===== config.mk =====
export PLATFORM = asap7
export DESIGN_NAME = gpio_input_port
export DESIGN_NICKNAME = d
export VERILOG_FILES = /design/src/rtl/gpio_pkg.sv /design/src/rtl/debounce_bit.sv /design/src/rtl/gpio_input_port.sv
export SDC_FILE = /design/constraint.sdc
export NUM_CORES = 1
export LEC_CHECK = 0
export BUFFER_PORTS_ARGS = -buffer_cell BUFx2_ASAP7_75t_R
export CAP_MARGIN = 30
export CORE_ASPECT_RATIO = 0.7
export CORE_UTILIZATION = 24
export CORNER = BC
export DETAILED_ROUTE_END_ITERATION = 12
export HOLD_SLACK_MARGIN = 12.0
export PLACE_DENSITY = 0.45
export SYNTH_ARGS = -nofsm -noshare
export SYNTH_HDL_FRONTEND = slang
export SYNTH_SLANG_ARGS = --single-unit

===== constraint.sdc =====
# times in ps, capacitances in fF
create_clock -name clk -period 235 [get_ports clk]
set_input_delay 23.5 -clock clk [delete_from_list [all_inputs] [get_ports clk]]
set_output_delay 23.5 -clock clk [all_outputs]
set_load 2 [all_outputs]

===== src/rtl/gpio_pkg.sv =====
// Shared definitions for the memory-mapped GPIO input port: register
// offsets within the 16-byte window and the event counter width.
package gpio_pkg;

  // Word offset (addr[3:2]) of each register in the window
  typedef enum logic [1:0] {
    GPIO_STATE = 2'd0,
    GPIO_RISE  = 2'd1,
    GPIO_COUNT = 2'd2,
    GPIO_MASK  = 2'd3
  } gpio_off_e;

  localparam int COUNT_W = 16;

endpackage


===== src/rtl/debounce_bit.sv =====
// One input pin: two-flop synchroniser followed by a stability counter.
// The accepted level (stb) only follows the synchronised pin once it has
// differed from stb for DB_CYCLES consecutive clocks. The next-state of stb
// is exported so the parent can detect edges on the update edge itself.
module debounce_bit #(
  parameter int DB_CYCLES = 16
) (
  input  logic clk,
  input  logic reset,
  input  logic i_pin,
  output logic o_stb,
  output logic o_stb_next
);

  localparam int CW = (DB_CYCLES > 1) ? $clog2(DB_CYCLES) : 1;
  localparam logic [CW-1:0] LAST = CW'(DB_CYCLES - 1);

  logic          r_s1, r_s2, r_stb;
  logic [CW-1:0] r_cnt;
  logic [CW-1:0] w_cnt_next;
  logic          w_stb_next;

  // Count clocks of disagreement; accept the new level on the last one
  always_comb begin
    w_stb_next = r_stb;
    w_cnt_next = r_cnt;
    if (r_s2 == r_stb) begin
      w_cnt_next = '0;
    end else if (r_cnt == LAST) begin
      w_stb_next = r_s2;
      w_cnt_next = '0;
    end else begin
      w_cnt_next = r_cnt + 1'b1;
    end
  end

  // Synchroniser and debounce state
  always_ff @(posedge clk or negedge reset) begin
    if (!reset) begin
      r_s1  <= 1'b0;
      r_s2  <= 1'b0;
      r_stb <= 1'b0;
      r_cnt <= '0;
    end else begin
      r_s1  <= i_pin;
      r_s2  <= r_s1;
      r_stb <= w_stb_next;
      r_cnt <= w_cnt_next;
    end
  end

  assign o_stb      = r_stb;
  assign o_stb_next = w_stb_next;

endmodule


===== src/rtl/gpio_input_port.sv =====
// Memory-mapped board-input peripheral on the core data bus. Debounced pin
// levels, sticky rising-edge flags (W1C), a 16-bit event counter, an
// interrupt mask and a registered masked interrupt. Reads are combinational
// and return 0 outside the window so the bus can simply OR sources.
module gpio_input_port
  import gpio_pkg::*;
#(
  parameter int          WIDTH     = 8,
  parameter int          DB_CYCLES = 16,
  parameter logic [31:0] BASE      = 32'hFFFF_FF00
) (
  input  logic             clk,
  input  logic             reset,
  input  logic [WIDTH-1:0] pins_in,
  input  logic [31:0]      addr,
  input  logic             mem_write,
  input  logic [31:0]      write_data,
  output logic [31:0]      read_data,
  output logic             irq
);

  logic [WIDTH-1:0]   w_stb, w_stb_next, w_rise_ev;
  logic [WIDTH-1:0]   r_rise, r_mask;
  logic [COUNT_W-1:0] r_count;
  logic               r_irq;

  logic [WIDTH-1:0]   w_rise_next, w_mask_next, w_clr;
  logic [COUNT_W-1:0] w_count_next;
  logic               w_sel, w_wr;
  gpio_off_e          w_off;
  logic               w_unused;

  // Per-pin synchroniser + debounce
  for (genvar gi = 0; gi < WIDTH; gi++) begin : g_pin
    debounce_bit #(.DB_CYCLES(DB_CYCLES)) u_db (
      .clk       (clk),
      .reset     (reset),
      .i_pin     (pins_in[gi]),
      .o_stb     (w_stb[gi]),
      .o_stb_next(w_stb_next[gi])
    );
  end

  assign w_sel     = (addr[31:4] == BASE[31:4]);
  assign w_off     = gpio_off_e'(addr[3:2]);
  assign w_wr      = w_sel && mem_write;
  assign w_rise_ev = w_stb_next & ~w_stb;
  // Byte lane bits and data bits above WIDTH carry no meaning here
  assign w_unused  = ^{addr[1:0], write_data};

  // Next register values: set beats clear on RISE, event beats clear on COUNT
  always_comb begin
    w_clr        = '0;
    w_mask_next  = r_mask;
    w_count_next = r_count;
    if (w_wr && (w_off == GPIO_RISE))  w_clr = write_data[WIDTH-1:0];
    if (w_wr && (w_off == GPIO_MASK))  w_mask_next = write_data[WIDTH-1:0];
    if (w_wr && (w_off == GPIO_COUNT)) w_count_next = '0;
    w_count_next = w_count_next + COUNT_W'(|w_rise_ev);
    w_rise_next  = (r_rise & ~w_clr) | w_rise_ev;
  end

  // Register file and interrupt line
  always_ff @(posedge clk or negedge reset) begin
    if (!reset) begin
      r_rise  <= '0;
      r_mask  <= '0;
      r_count <= '0;
      r_irq   <= 1'b0;
    end else begin
      r_rise  <= w_rise_next;
      r_mask  <= w_mask_next;
      r_count <= w_count_next;
      r_irq   <= |(w_rise_next & w_mask_next);
    end
  end

  // Zero-wait-state read mux, silent when the window is not addressed
  always_comb begin
    read_data = '0;
    if (w_sel) begin
      case (w_off)
        GPIO_STATE: read_data = 32'(w_stb);
        GPIO_RISE:  read_data = 32'(r_rise);
        GPIO_COUNT: read_data = 32'(r_count);
        GPIO_MASK:  read_data = 32'(r_mask);
        default:    read_data = '0;
      endcase
    end
  end

  assign irq = r_irq;

endmodule


Word level (Yosys, flattened, before mapping):

Cells that the tools add are included.

* reduce and logical (&&, ||, !) cells: 7
* equality and inequality tests: 20
* mux-type cells: 37
* bitwise operators: 6
* add/sub/neg operators: 9

Operators by type and width (number)
* 32-bit one-hot mux with 4 select lines: 1
* 4-bit two-way mux: 16
* 4-bit by 1-bit adder with 4-bit output, second input constant: 8
* 4-bit == test, second input constant: 8
* 32-bit two-way mux: 1
* 28-bit == test, second input constant: 1
* 8-bit bitwise AND: 3
* 16-bit by 1-bit adder with 16-bit output: 1
* 1-bit two-way mux: 16
* 16-bit two-way mux: 1
* 8-bit two-way mux: 2
* 8-bit inverter: 2
* 8-bit OR reduction: 2
* 1-bit == test: 8
* 8-bit OR: 1
* 2-bit == test, second input constant: 2
* 1-bit logical AND: 4
* 2-bit by 1-bit == test with 1-bit output, second input constant: 1
* 2-bit zero test: 1

* word-level logic and storage cells: 115
* bits in registers: 89
* bits of input ports: 75
* output and inout port bits: 33

Depth between registers and ports, before layout:

Gate-level depths: netlist of run 1.

* word-level depth: 9
* gate-level depth with buffers: 9
* depth with buffers taken out: 6

By module:

Synthesis of run 1 repeated with hierarchy kept, for this count alone.

* cell total of the unflattened synthesis: 453
* area, all modules: 66.951 µm²

Modules (own cells, without submodules)
* gpio_input_port: cells each 269, seq. area each 12.510 µm², times used 1, area each 34.292 µm²
* debounce_bit: cells each 23, seq. area each 2.654 µm², times used 8, area each 4.082 µm²

Worst setup path after synthesis of run 1:

OpenSTA, ideal clock, no wires.

* kind: register to register
* start: reg g_pin[0].u_db.r_cnt[0]
* end: reg r_count[15]
* buffers on the path: 1
* stages on the path, launching flop included: 8
* setup time: 15.2 ps
* arrival: 246.0 ps
* required time: 219.8 ps
* setup slack: -26.2 ps
* period minus slack after synthesis: 261.2 ps
* cells stage by stage: DFFASRHQNx1 > OR4x2 > OA33x2 > AND5x2 > OR5x1 > BUFx3 > OR5x1 > XNOR2x1

* cells in the longest elaborated chain, start to end: 6

RTL lines
* start: declaration: RTL line debounce_bit.sv:19 `logic [CW-1:0] r_cnt;`
* start signal: assignment: RTL line debounce_bit.sv:48 `r_cnt <= w_cnt_next;`
* 4-bit == test: RTL line debounce_bit.sv:29 `end else if (r_cnt == LAST) begin`
* 1-bit two-way mux: RTL line debounce_bit.sv:29
* 1-bit two-way mux: RTL line debounce_bit.sv:27 `if (r_s2 == r_stb) begin`
* 8-bit bitwise AND: RTL line gpio_input_port.sv:47 `assign w_rise_ev = w_stb_next & ~w_stb;`
* 8-bit OR reduction: RTL line gpio_input_port.sv:59 `w_count_next = w_count_next + COUNT_W'(|w_rise_ev);`
* 16-bit by 1-bit adder with 16-bit output: RTL line gpio_input_port.sv:59
* net w_count_next[15]: RTL line gpio_input_port.sv:28 `logic [COUNT_W-1:0] w_count_next;`
* end signal: assignment: RTL line gpio_input_port.sv:73 `r_count <= w_count_next;`
* end: declaration: RTL line gpio_input_port.sv:24 `logic [COUNT_W-1:0] r_count;`

The timed path passes the listed nets, and every way through them passes these cells.

Worst setup path in the final report of run 1:

* start: reg g_pin[5].u_db.r_cnt[1]
* end: reg r_count[9]

* cells in the longest elaborated chain, start to end: 6

RTL lines (RTL line)
* start: declaration: debounce_bit.sv:19
* start signal: assignment: debounce_bit.sv:48
* 4-bit == test: debounce_bit.sv:29
* 1-bit two-way mux: debounce_bit.sv:29
* 1-bit two-way mux: debounce_bit.sv:27
* 8-bit bitwise AND: gpio_input_port.sv:47
* 8-bit OR reduction: gpio_input_port.sv:59
* 16-bit by 1-bit adder with 16-bit output: gpio_input_port.sv:59
* net w_count_next[9]: gpio_input_port.sv:28

The timed path passes the listed nets, and every way through them passes these cells.

==> results of run 1 <==
-- cells by family (layout without fill, tap and decap cells) --
kind of cell              Yosys count  in the layout  synth area share [%]
buffers and inverters              76            252                  6.03
other                               2            105                 0.128
DFF                                89             89                  49.3
AOI/OAI and AO/OA                  66             66                  11.0
and+or+nand+nor                   191            191                  26.5
xor gates and xnor gates           30             30                  7.07
-- registers in the layout, indices dropped and copies added (netlist names) --
signal            cells
r_mask                8
r_rise                8
r_count              16
g_pin.u_db.r_cnt     32
g_pin.u_db.r_s2       8
g_pin.u_db.r_s1       8
g_pin.u_db.o_stb      8
irq                   1
-- worst max-delay path: cells and delay by family (launching register included) --
kind	cells	cell delay, ps
compound gates	1	32
xor+xnor	1	21
buf+inv	1	15
flops	1	45
simple gates	4	115
-- how the worst max path moves through the flow --
stage	slack (ps)	to
after global placement	-7	r_count[9]
after floorplan	-25	r_count[15]
final	-7	r_count[9]
after CTS	-9	r_count[15]
after global routing	-12	r_count[15]
after detailed placement	-8	r_count[9]
-- per-stage QoR --
step           utilization, %  power [W]  setup TNS, ps  instances  worst slack, ps
3_5_place_dp             30.0   0.000572          -29.0        768            -8.28
6_report                 32.1   0.000929          -32.5        837            -6.79
5_1_grt                  32.1   0.000963          -72.9        837            -12.5
3_3_place_gp             30.0   0.000570          -25.8        768            -7.35
2_1_floorplan               -   0.000513           -104        557            -25.4
4_1_cts                  32.0   0.000940          -47.3        836            -8.78
-- per-layer routing --
metal / GRT usage, % / up-vias / wire [um] / share of wire, %
M1: - / 1971 / - / -
M2: 13.1 / 2892 / 691 / 45
M3: 9.77 / 214 / 697 / 45
M4: 1.82 / 47 / 115 / 7.5
M5: 1.28 / 0 / 38 / 2.5
M6: 0 / 0 / 0 / 0
M7: 0 / - / 0 / 0
-- final cells by class --
class | instances | area (um^2)
timing repair buffer | 188 | 15.0
clock inverter | 2 | 0.146
clock buffer | 13 | 1.52
inverter | 49 | 2.14
fill | 1343 | 192
tap | 104 | 3.03
tie | 105 | 4.59
multi-input combinational | 287 | 30.5
sequential | 89 | 33.7
-- cell usage in the layout, fill, tap and decap left out, drive strengths merged, types with 5 or more instances in the layout --
cell and count:
XOR2 16, AOI21 9, INV 51, AND4 11, OR3 24, AND3 17, OR2 5, NAND2 56
AND2 19, TIELO 16, NOR2 23, DFFASRHQN 89, OAI21 10, OA21 24, TIEHI 89, OR4 19
BUF 201, AND5 10, OR5 5, OA211 16, XNOR2 14
-- power groups by stage --
stage          Clock (W)  Combinational, W  Sequential [W]
3_5_place_dp           0          0.000153        0.000419
5_1_grt         0.000374          0.000182        0.000408
3_3_place_gp           0          0.000151        0.000419
6_report        0.000349          0.000173        0.000407
4_1_cts         0.000360          0.000173        0.000407
2_1_floorplan          0         0.0000849        0.000428
-- what timing repair did --
action	4_1_cts	5_1_grt
hold endpoints to repair	41	0
pin swaps	3	4
gates resized for setup	3	1
setup buffers	2	1
setup endpoints to repair	7	11
hold buffers	51	0
==> results.txt, run 1 <==
Final hold vios: 0
Comb power frac: 18.6%
Die X-Extent: 22.2 um
Remaining global-route overflow: 0
Top-area cell type share of the netlist area: 49.3%
Synth top cells by count: DFFASRHQNx1 (89), NAND2x1 (56), INVx1 (49), BUFx2 (26), OA21x2 (24)
Final RePlAce weighted congestion: 0.549
Iteration-0 DRC Markers: 86
Int Power: 0.000643 W
Clk buf depth: 2
Top cells by area, synth: DFFASRHQNx1 (49%), NAND2x1 (7.2%), XOR2x2 (3.8%)
Drc violations: 0
Tcrit/Tclk final: 103%
Worst hold path class: in2async
Crit. End Element: flop
Syn Area/Cell: 0.151 um^2
Path depth of the worst reg2reg path: 7
Ys async rst share: 100%
Post-route ant nets: 0
Worst Path Class, Setup: reg2reg
Slew HR: 74.5%
Worst path max stage delay: 45 ps
Max Freq: 4140 MHz
Minimum clock period: 242 ps
Post-synthesis sequential area ratio: 49.3%
Die Area: 358 um^2
Via count: 5124
Largest net degree at the start of global routing: 39
Vias/cell: 6.12
Primary FF master, synth: DFFASRHQNx1
Chip height: 16.1 um
Layout cell share with drive strength beyond 1: 42.2%
Max Cap Viol: 0
DRT Pass-1 Iters: 4
CTS buffer count: 9
Area delta synth->final: 32.6%
Post-DR wirelength/cell: 1.84 um
Flop2flop setup slack: -7 ps
Count of pins over their slew limit: 0
Switching Share: 30.8%
RSZ-0062 raised after global routing: yes
PwrDens: 10200 nW/um^2
Crit path from: g_pin[5].u_db.r_cnt[1]
Setup Skew: 3.97 ps
Vias in the first global route: 4915
Worst hold slack: 12.8 ps
Crit-path cells: OR4x1 -> OA33x2 -> AND5x2 -> BUFx6f -> OR4x2 -> OR4x1 -> XNOR2x2
Root buffer cell: BUFx4
CP arrival: 279 ps
Leak: 50.2 nW
Psw: 0.000286 W
Reg clk slew, reported paths: 19 ps
Synth area leader: DFFASRHQNx1
Post-Syn Area: 68.4 um^2
Most common cell on crit path: OR4x1
First-pass GRT wire length: 2.41 mm
Yosys warning total: 1
Clock share of power: 37.6%
Failing checks: setup timing
Worst setup margin: -6.79 ps
Placed inst area: 84.9 um^2
Rows: 52
Layout Nets: 804
Clock H-tree levels: 3
R2R Path End: r_count[9]
R2r startpoint: g_pin[5].u_db.r_cnt[1]
IO Count: 108
Most frequent cell after synthesis: DFFASRHQNx1
Final setup fails: 7
VDD IR max: 3.07 mV
Worst-margin pin slew: 81.5 ps
Critical path launch point type: flop
Clock sinks: 89
Critical Path RT: 272 ps
# diodes: 0
Max Fanout on Critical Path: 6
Synthesized instance count: 454
# port buffers: 65
CP max stage cell: DFFASRHQNx1
Synth cell types: 30
Flops & latches, synth: 89
CTS tree: built
Skew-Pair Late Insertion Delay: 49 ps
Routed wire length: 1.54 mm
GRT Util Overall: 5.28%
Core area: 283 um^2
Initial Utilization: 24.2%
Post-DP HPWL: 1.16 mm
Fin area: 90.8 um^2
Sequential power share: 43.8%
Outcome: finished, violations left
Note: power is estimated with default switching activity, not from simulation.
==> inputs of run 2 (changes only) <==
- CORE_ASPECT_RATIO: 0.7 -> unset
==> run 2 against run 1 <==
Effect of this change: the flow still finishes with violations (setup timing); maximum frequency increased by 0.16%; routed wire length decreased by 2.1%; register-to-register slack about the same.
==> results.txt, run 2 (synthesis gave the netlist of run 1 again) <==
Outcome: finished, violations left
Failing checks: setup timing
Max Cap Viol: 0 (unchanged)
DRT Pass-1 Iters: 3 (-1)
Vias/cell: 5.85 (-4.4%)
Leak: 50.8 nW (+1.0%)
Die Area: 357 um^2 (-0.31%)
Worst-margin pin slew: 100 ps (+19.0 ps)
# port buffers: 65 (unchanged)
Final hold vios: 0 (unchanged)
Drc violations: 0 (unchanged)
Iteration-0 DRC Markers: 126 (+47%)
Worst setup margin: -6.40 ps (+0.392 ps)
CTS buffer count: 9 (unchanged)
Final RePlAce weighted congestion: 0.564 (+2.7%)
Rows: 62 (+19%)
Fin area: 91.7 um^2 (+1.0%)
Max Freq: 4140 MHz (+0.16%)
IO Count: 108 (unchanged)
# diodes: 0 (unchanged)
Chip height: 18.9 um (+17%)
Path depth of the worst reg2reg path: 6 (-1)
Via count: 5038 (-1.7%)
Layout cell share with drive strength beyond 1: 42.3% (+0.18 points)
Fin cells: 861 (+2.9%)
Final setup fails: 7 (unchanged)
Slew HR: 68.6% (-5.9 points)
Post-DP HPWL: 1.13 mm (-2.3%)
Tcrit/Tclk final: 103% (-0.17 points)
Max Fanout on Critical Path: 5 (-1)
Hold path depth: 3
Largest net degree at the start of global routing: 40 (+2.6%)
Reg clk slew, reported paths: 21 ps (about the same)
Placed inst area: 85.7 um^2 (+0.86%)
GRT Util Overall: 5.28% (about the same)
Core area: 282 um^2 (-0.27%)
Clk buf depth: 2 (unchanged)
Max reg flops: 32 (unchanged)
Skew-Pair Late Insertion Delay: 49 ps (about the same)
Top reg by flops: g_pin.u_db.r_cnt
Commonest non-fill, non-tap cell in the layout: BUFx2
Worst Hold Launch: mem_write
Layout Nets: 808 (+0.50%)
Flop2flop setup slack: -6 ps (about the same)
Hold endpoint: r_count[1]
Critical path launch point type: flop
PwrDens: 10400 nW/um^2 (+1.9%)
Crit path from: g_pin[5].u_db.r_cnt[0]
VDD IR max: 3.02 mV (-1.6%)
Die X-Extent: 18.9 um (-15%)
Worst Path Class, Setup: reg2reg
Critical Path RT: 270 ps (-2 ps)
R2r startpoint: g_pin[5].u_db.r_cnt[0]
Setup Skew: 3.63 ps (-0.336 ps)
Dpl cells: 791 (+3.0%)
Worst hold path class: in2reg
Post-DR wirelength/cell: 1.75 um (-4.8%)
Clock H-tree levels: 3 (unchanged)
Clock sinks: 89 (unchanged)
Post-route ant nets: 0 (unchanged)
Area delta synth->final: 34.0%
Top flop regs: g_pin.u_db.r_cnt x32, r_count x16
Routed wire length: 1.51 mm (-2.1%)
Minimum clock period: 241 ps (-0.392 ps)
First-pass GRT wire length: 2.44 mm (+1.2%)
CTS tree: built
Vias in the first global route: 5000 (+1.7%)
Most frequent cells in the layout: BUFx2 (117), DFFASRHQNx1 (89), TIEHIx1 (89)
CP arrival: 276 ps (-3 ps)
Crit. End Element: flop
R2R Path End: r_count[15]
RSZ-0062 raised after global routing: yes
Initial Utilization: 24.3% (+0.065 points)
Remaining global-route overflow: 0 (unchanged)
Root buffer cell: BUFx4
Count of pins over their slew limit: 0 (unchanged)
run 2: changes by cell type in the layout (fill, tap and decap cells not counted), sizes merged:
cell,previous run,this run
BUF,201,204
INV,51,52
run 2: what timing repair did:
item,CTS,global route
pin swaps,5,4
setup buffers,1,2
endpoints found under the hold margin,74,0
resized for setup,2,2
hold buffers,52,0
setup endpoints to repair,10,10
run 2: per-layer routing:
metal  wire length [um]  GRT usage (%)  vias up
M1                    -              -     1980
M2                  631           11.7     2825
M4                   54           1.28       72
M5                   73           2.25        0
M3                  751           10.6      161
M7                    0              0        -
M6                    0              0        0
run 2: area by class of cell:
class	instances	area (um^2)
Clock inverter	3	0.262
Sequential cell	89	33.7
Clock buffer	12	1.56
Inverter	49	2.14
Timing Repair Buffer	192	15.3
Fill cell	1379	190
Multi-Input combinational cell	287	30.5
Tap cell	124	3.62
Tie cell	105	4.59
run 2: worst max path at each step:
| stage | to | slack (ps) | cells after the start |
|---|---|---|---|
| floorplan | r_count[15] | -25 | 7 |
| global placement | r_count[9] | -7 | 7 |
| detailed placement | r_count[9] | -8 | 7 |
| CTS | r_count[15] | -7 | 6 |
| global route | r_count[15] | -12 | 6 |
| finish | r_count[15] | -6 | 6 |
run 2: power by group:
part	internal, W	switching (W)
clock network	0.000176	0.000200
logic	0.0000878	0.0000846
registers	0.000396	0.0000107
total	0.000660	0.000295
run 2: through the flow:
| step | power, W | utilization [%] | worst slack [ps] | hold slack (ps) | setup TNS, ps |
|---|---|---|---|---|---|
| 5_1_grt | 0.000992 | 32.5 | -12.0 | 15.8 | -68.6 |
| 2_1_floorplan | 0.000513 | - | -25.4 | 6.60 | -104 |
| 6_report | 0.000956 | 32.5 | -6.40 | 17.7 | -29.7 |
| 3_3_place_gp | 0.000570 | 30.4 | -6.65 | 24.6 | -25.4 |
| 3_5_place_dp | 0.000572 | 30.4 | -8.19 | 24.6 | -33.7 |
| 4_1_cts | 0.000968 | 32.4 | -6.77 | 15.5 | -28.8 |
run 2: critical path, cell delays in order, from the launching register on:
cell and delay (ps):
DFFASRHQNx1 45, OR4x1 32, OA33x2 31, AND5x2 24, OR5x1 44, OR5x1 40
XNOR2x1 10
==> inputs of run 3 (changes only) <==
- ABC_AREA: unset -> 1
- RECOVER_POWER: unset -> 25
==> run 3 against run 2 <==
Effect of this change: the run now ends clean; sequential cell count unchanged; routed wire length decreased by 1.7%; global-route usage decreased by 0.43 points; critical path type unchanged; critical endpoint is now r_count[9]; non-clock buffer count decreased by 12.
==> results.txt, run 3 <==
Worst Hold Launch: write_data[2]
Iteration-0 DRC Markers: 65 (-48%)
Routed wire length: 1.48 mm (-1.7%)
Commonest non-fill, non-tap cell in the layout: BUFx2
Skew-Pair Late Insertion Delay: 50 ps (about the same)
Syn Area/Cell: 0.143 um^2 (-5.2%)
Flop2flop setup slack: 9 ps (+15 ps)
Most frequent cells in the layout: BUFx2 (124), DFFASRHQNx1 (89), TIEHIx1 (89)
Leak: 52.8 nW (+4.1%)
Max Freq: 4420 MHz (+6.6%)
Top cells by area, synth: DFFASRHQNx1 (45%), NAND2x1 (7.9%), NOR2x1 (7.3%)
Rows: 65 (+4.8%)
Synth area leader: DFFASRHQNx1
Clock H-tree levels: 3 (unchanged)
Critical path launch point type: flop
CP delay by family, top: simple AND/OR/NAND/NOR gates
Vias/cell: 5.34 (-8.7%)
Crit path buf inv count: 0 (unchanged)
Comb power frac: 17.3% (-0.7 points)
PwrDens: 9640 nW/um^2 (-7.6%)
Crit path from: g_pin[1].u_db.r_cnt[2]
# diodes: 0 (unchanged)
Tcrit/Tclk final: 96.4% (-6.4 points)
Most frequent cell after synthesis: DFFASRHQNx1
Root buffer cell: BUFx4
First-pass GRT wire length: 2.36 mm (-3.3%)
Core area: 310 um^2 (+9.9%)
Clock sinks: 89 (unchanged)
Top flop regs: g_pin.u_db.r_cnt x32, r_count x16
Crit-path cells: OR4x1 -> NOR2x1 -> NOR2x1 -> NAND2x1 -> NOR2x2 -> NOR2x2 -> NAND3x2 -> NOR2x2 -> XOR2x2
Post-Syn Area: 75.2 um^2 (+9.9%)
Flops & latches, synth: 89 (unchanged)
Slew HR: 68.5% (-0.096 points)
CTS tree: built
Post-route ant nets: 0 (unchanged)
Ys async rst share: 100% (unchanged)
Top-area cell type share of the netlist area: 44.9% (-4.4 points)
Max Fanout on Critical Path: 4 (-1)
CTS buffer count: 9 (unchanged)
Via count: 4998 (-0.79%)
Worst setup margin: 8.58 ps (+15.0 ps)
DRT Pass-1 Iters: 3 (unchanged)
# port buffers: 65 (unchanged)
Die Area: 388 um^2 (+8.8%)
Chip height: 19.7 um (+4.3%)
WL M3: 693 um (-7.7%)
Largest net degree at the start of global routing: 28 (-30%)
M4 WL post-DR: 87 um (+61%)
Dpl ws: 1.78 ps (+9.97 ps)
Synthesized instance count: 526 (+16%)
Final setup fails: 0 (-7)
Layout cell share with drive strength beyond 1: 38.1% (-4.2 points)
Crit. End Element: flop
Most common cell on crit path: NOR2x2
Clock share of power: 39.6% (+0.2 points)
IO Count: 108 (unchanged)
Remaining global-route overflow: 0 (unchanged)
Final hold vios: 0 (unchanged)
Post-DP HPWL: 1.15 mm (+1.8%)
Sequential power share: 43.1% (+0.5 points)
Minimum clock period: 226 ps (-15.0 ps)
Synth cell types: 31 (+3.3%)
Initial Utilization: 24.3% (about the same)
CP arrival: 264 ps (-13 ps)
Max Cap Viol: 0 (unchanged)
CP max stage cell: DFFASRHQNx1
Clk buf depth: 2 (unchanged)
Top reg by flops: g_pin.u_db.r_cnt
Synth top cells by count: DFFASRHQNx1 (89), INVx1 (81), NAND2x1 (68), NOR2x1 (63), OAI21x1 (27)
Switching Share: 31.7% (+0.81 points)
Vias in the first global route: 4814 (-3.7%)
Area delta synth->final: 30.1%
Worst path max stage delay: 47 ps (+2 ps)
Psw: 0.000299 W (+1.2%)
R2r startpoint: g_pin[1].u_db.r_cnt[2]
Post-DR wirelength/cell: 1.59 um (-9.6%)
M2 wire length: 670 um (+6.2%)
Primary FF master, synth: DFFASRHQNx1
Count of pins over their slew limit: 0 (unchanged)
Outcome: finished clean
Top Layer Used: M5
Worst hold slack: 14.0 ps (-3.76 ps)
Yosys warning total: 1 (unchanged)
Critical Path RT: 272 ps (+2 ps)
Drc violations: 0 (unchanged)
Max reg flops: 32 (unchanged)
Reg clk slew, reported paths: 21 ps (about the same)
Worst Path Class, Setup: reg2reg
Layout Nets: 876 (+8.4%)
VDD IR max: 3.37 mV (+12%)
Die X-Extent: 19.7 um (+4.3%)
Worst hold path class: in2reg
Final RePlAce weighted congestion: 0.515 (-8.8%)
Setup Skew: 3.59 ps (-0.0390 ps)
Worst-margin pin slew: 101 ps (+0.307 ps)
Int Power: 0.000644 W (-2.5%)
Post-synthesis sequential area ratio: 44.9% (-4.4 points)
GRT Util Overall: 4.85% (-0.43 points)
## run 3: cell count changes after synthesis, moves of 11 or more
cell and change:
NOR2x1 +40, INVx1 +32, NOR2x2 +20, OR3x1 -19, AO21x1 +18, OAI21x1 +17
OA211x2 -16, NAND2x2 +13, NAND2x1 +12, AND4x1 -11, AO22x1 +11
## run 3: logic make-up after synthesis
group                  count (synthesis)  share of synthesized area [%]
AND/OR/NAND/NOR                      233                           32.2
buffers and inverters                102                           7.08
flip-flops                            89                           44.9
AO/OA/AOI/OAI                         82                           11.9
XOR/XNOR                              18                           3.84
other                                  2                          0.116
## run 3: final timing paths
kind | endpoint | cells past startpoint
setup / recovery | r_count[9] | 9
hold / removal | r_mask[2] | 5
setup reg to reg | r_count[9] | 9
hold reg to reg | g_pin[5].u_db.r_s2 | 1
max in group asynchronous | r_rise[3] | 4
min in group asynchronous | g_pin[0].u_db.r_cnt[1] | 4
## run 3: per-layer routing
layer	track usage [%]	vias up
M3	9.38	141
M2	11.5	2755
M6	0	0
M7	0	-
M5	0.993	0
M1	-	2066
M4	1.82	36
## run 3: cell type report
| class | instances | area, um^2 |
|---|---|---|
| clock inverters | 3 | 0.262 |
| inverters | 83 | 3.69 |
| clock buffers | 13 | 1.57 |
| repair buffers | 180 | 14.0 |
| flip-flops and latches | 89 | 33.7 |
| fillers | 1574 | 212 |
| tie cells | 105 | 4.59 |
| well taps | 130 | 3.79 |
| multi-input cells | 333 | 36.2 |
## run 3: worst register-to-register path: cells and delay by family, from the launching register on
family | cells | stage delay [ps]
xor+xnor | 1 | 27
simple gates | 8 | 140
flops | 1 | 47
## run 3: power by group through the flow
stage	clock, W	sequential, W	combinational (W)
finish	0.000373	0.000406	0.000163
global route	0.000401	0.000407	0.000173
CTS	0.000386	0.000407	0.000165
detailed placement	0	0.000419	0.000144
global placement	0	0.000419	0.000143
floorplan	0	0.000424	0.0000842
## run 3: metrics by stage
| step | setup TNS (ps) | area (um^2) | cells | utilization [%] | total power [W] |
|---|---|---|---|---|---|
| 5_1_grt | -0.768 | 97.8 | 936 | 31.6 | 0.000981 |
| 6_report | 0 | 97.8 | 936 | 31.6 | 0.000942 |
| 3_3_place_gp | 0 | 90.8 | 852 | 29.3 | 0.000562 |
| 3_5_place_dp | 0 | 90.8 | 852 | 29.3 | 0.000562 |
| 2_1_floorplan | 0 | 79.7 | 629 | - | 0.000508 |
| 4_1_cts | 0 | 96.8 | 924 | 31.2 | 0.000957 |
## run 3: timing repair
action / CTS / global route
hold endpoints to repair: 50 / 0
resized for setup: 0 / 4
pin swaps: 0 / 9
setup buffers: 1 / 12
hold buffers: 55 / 0
setup endpoints to repair: 1 / 7
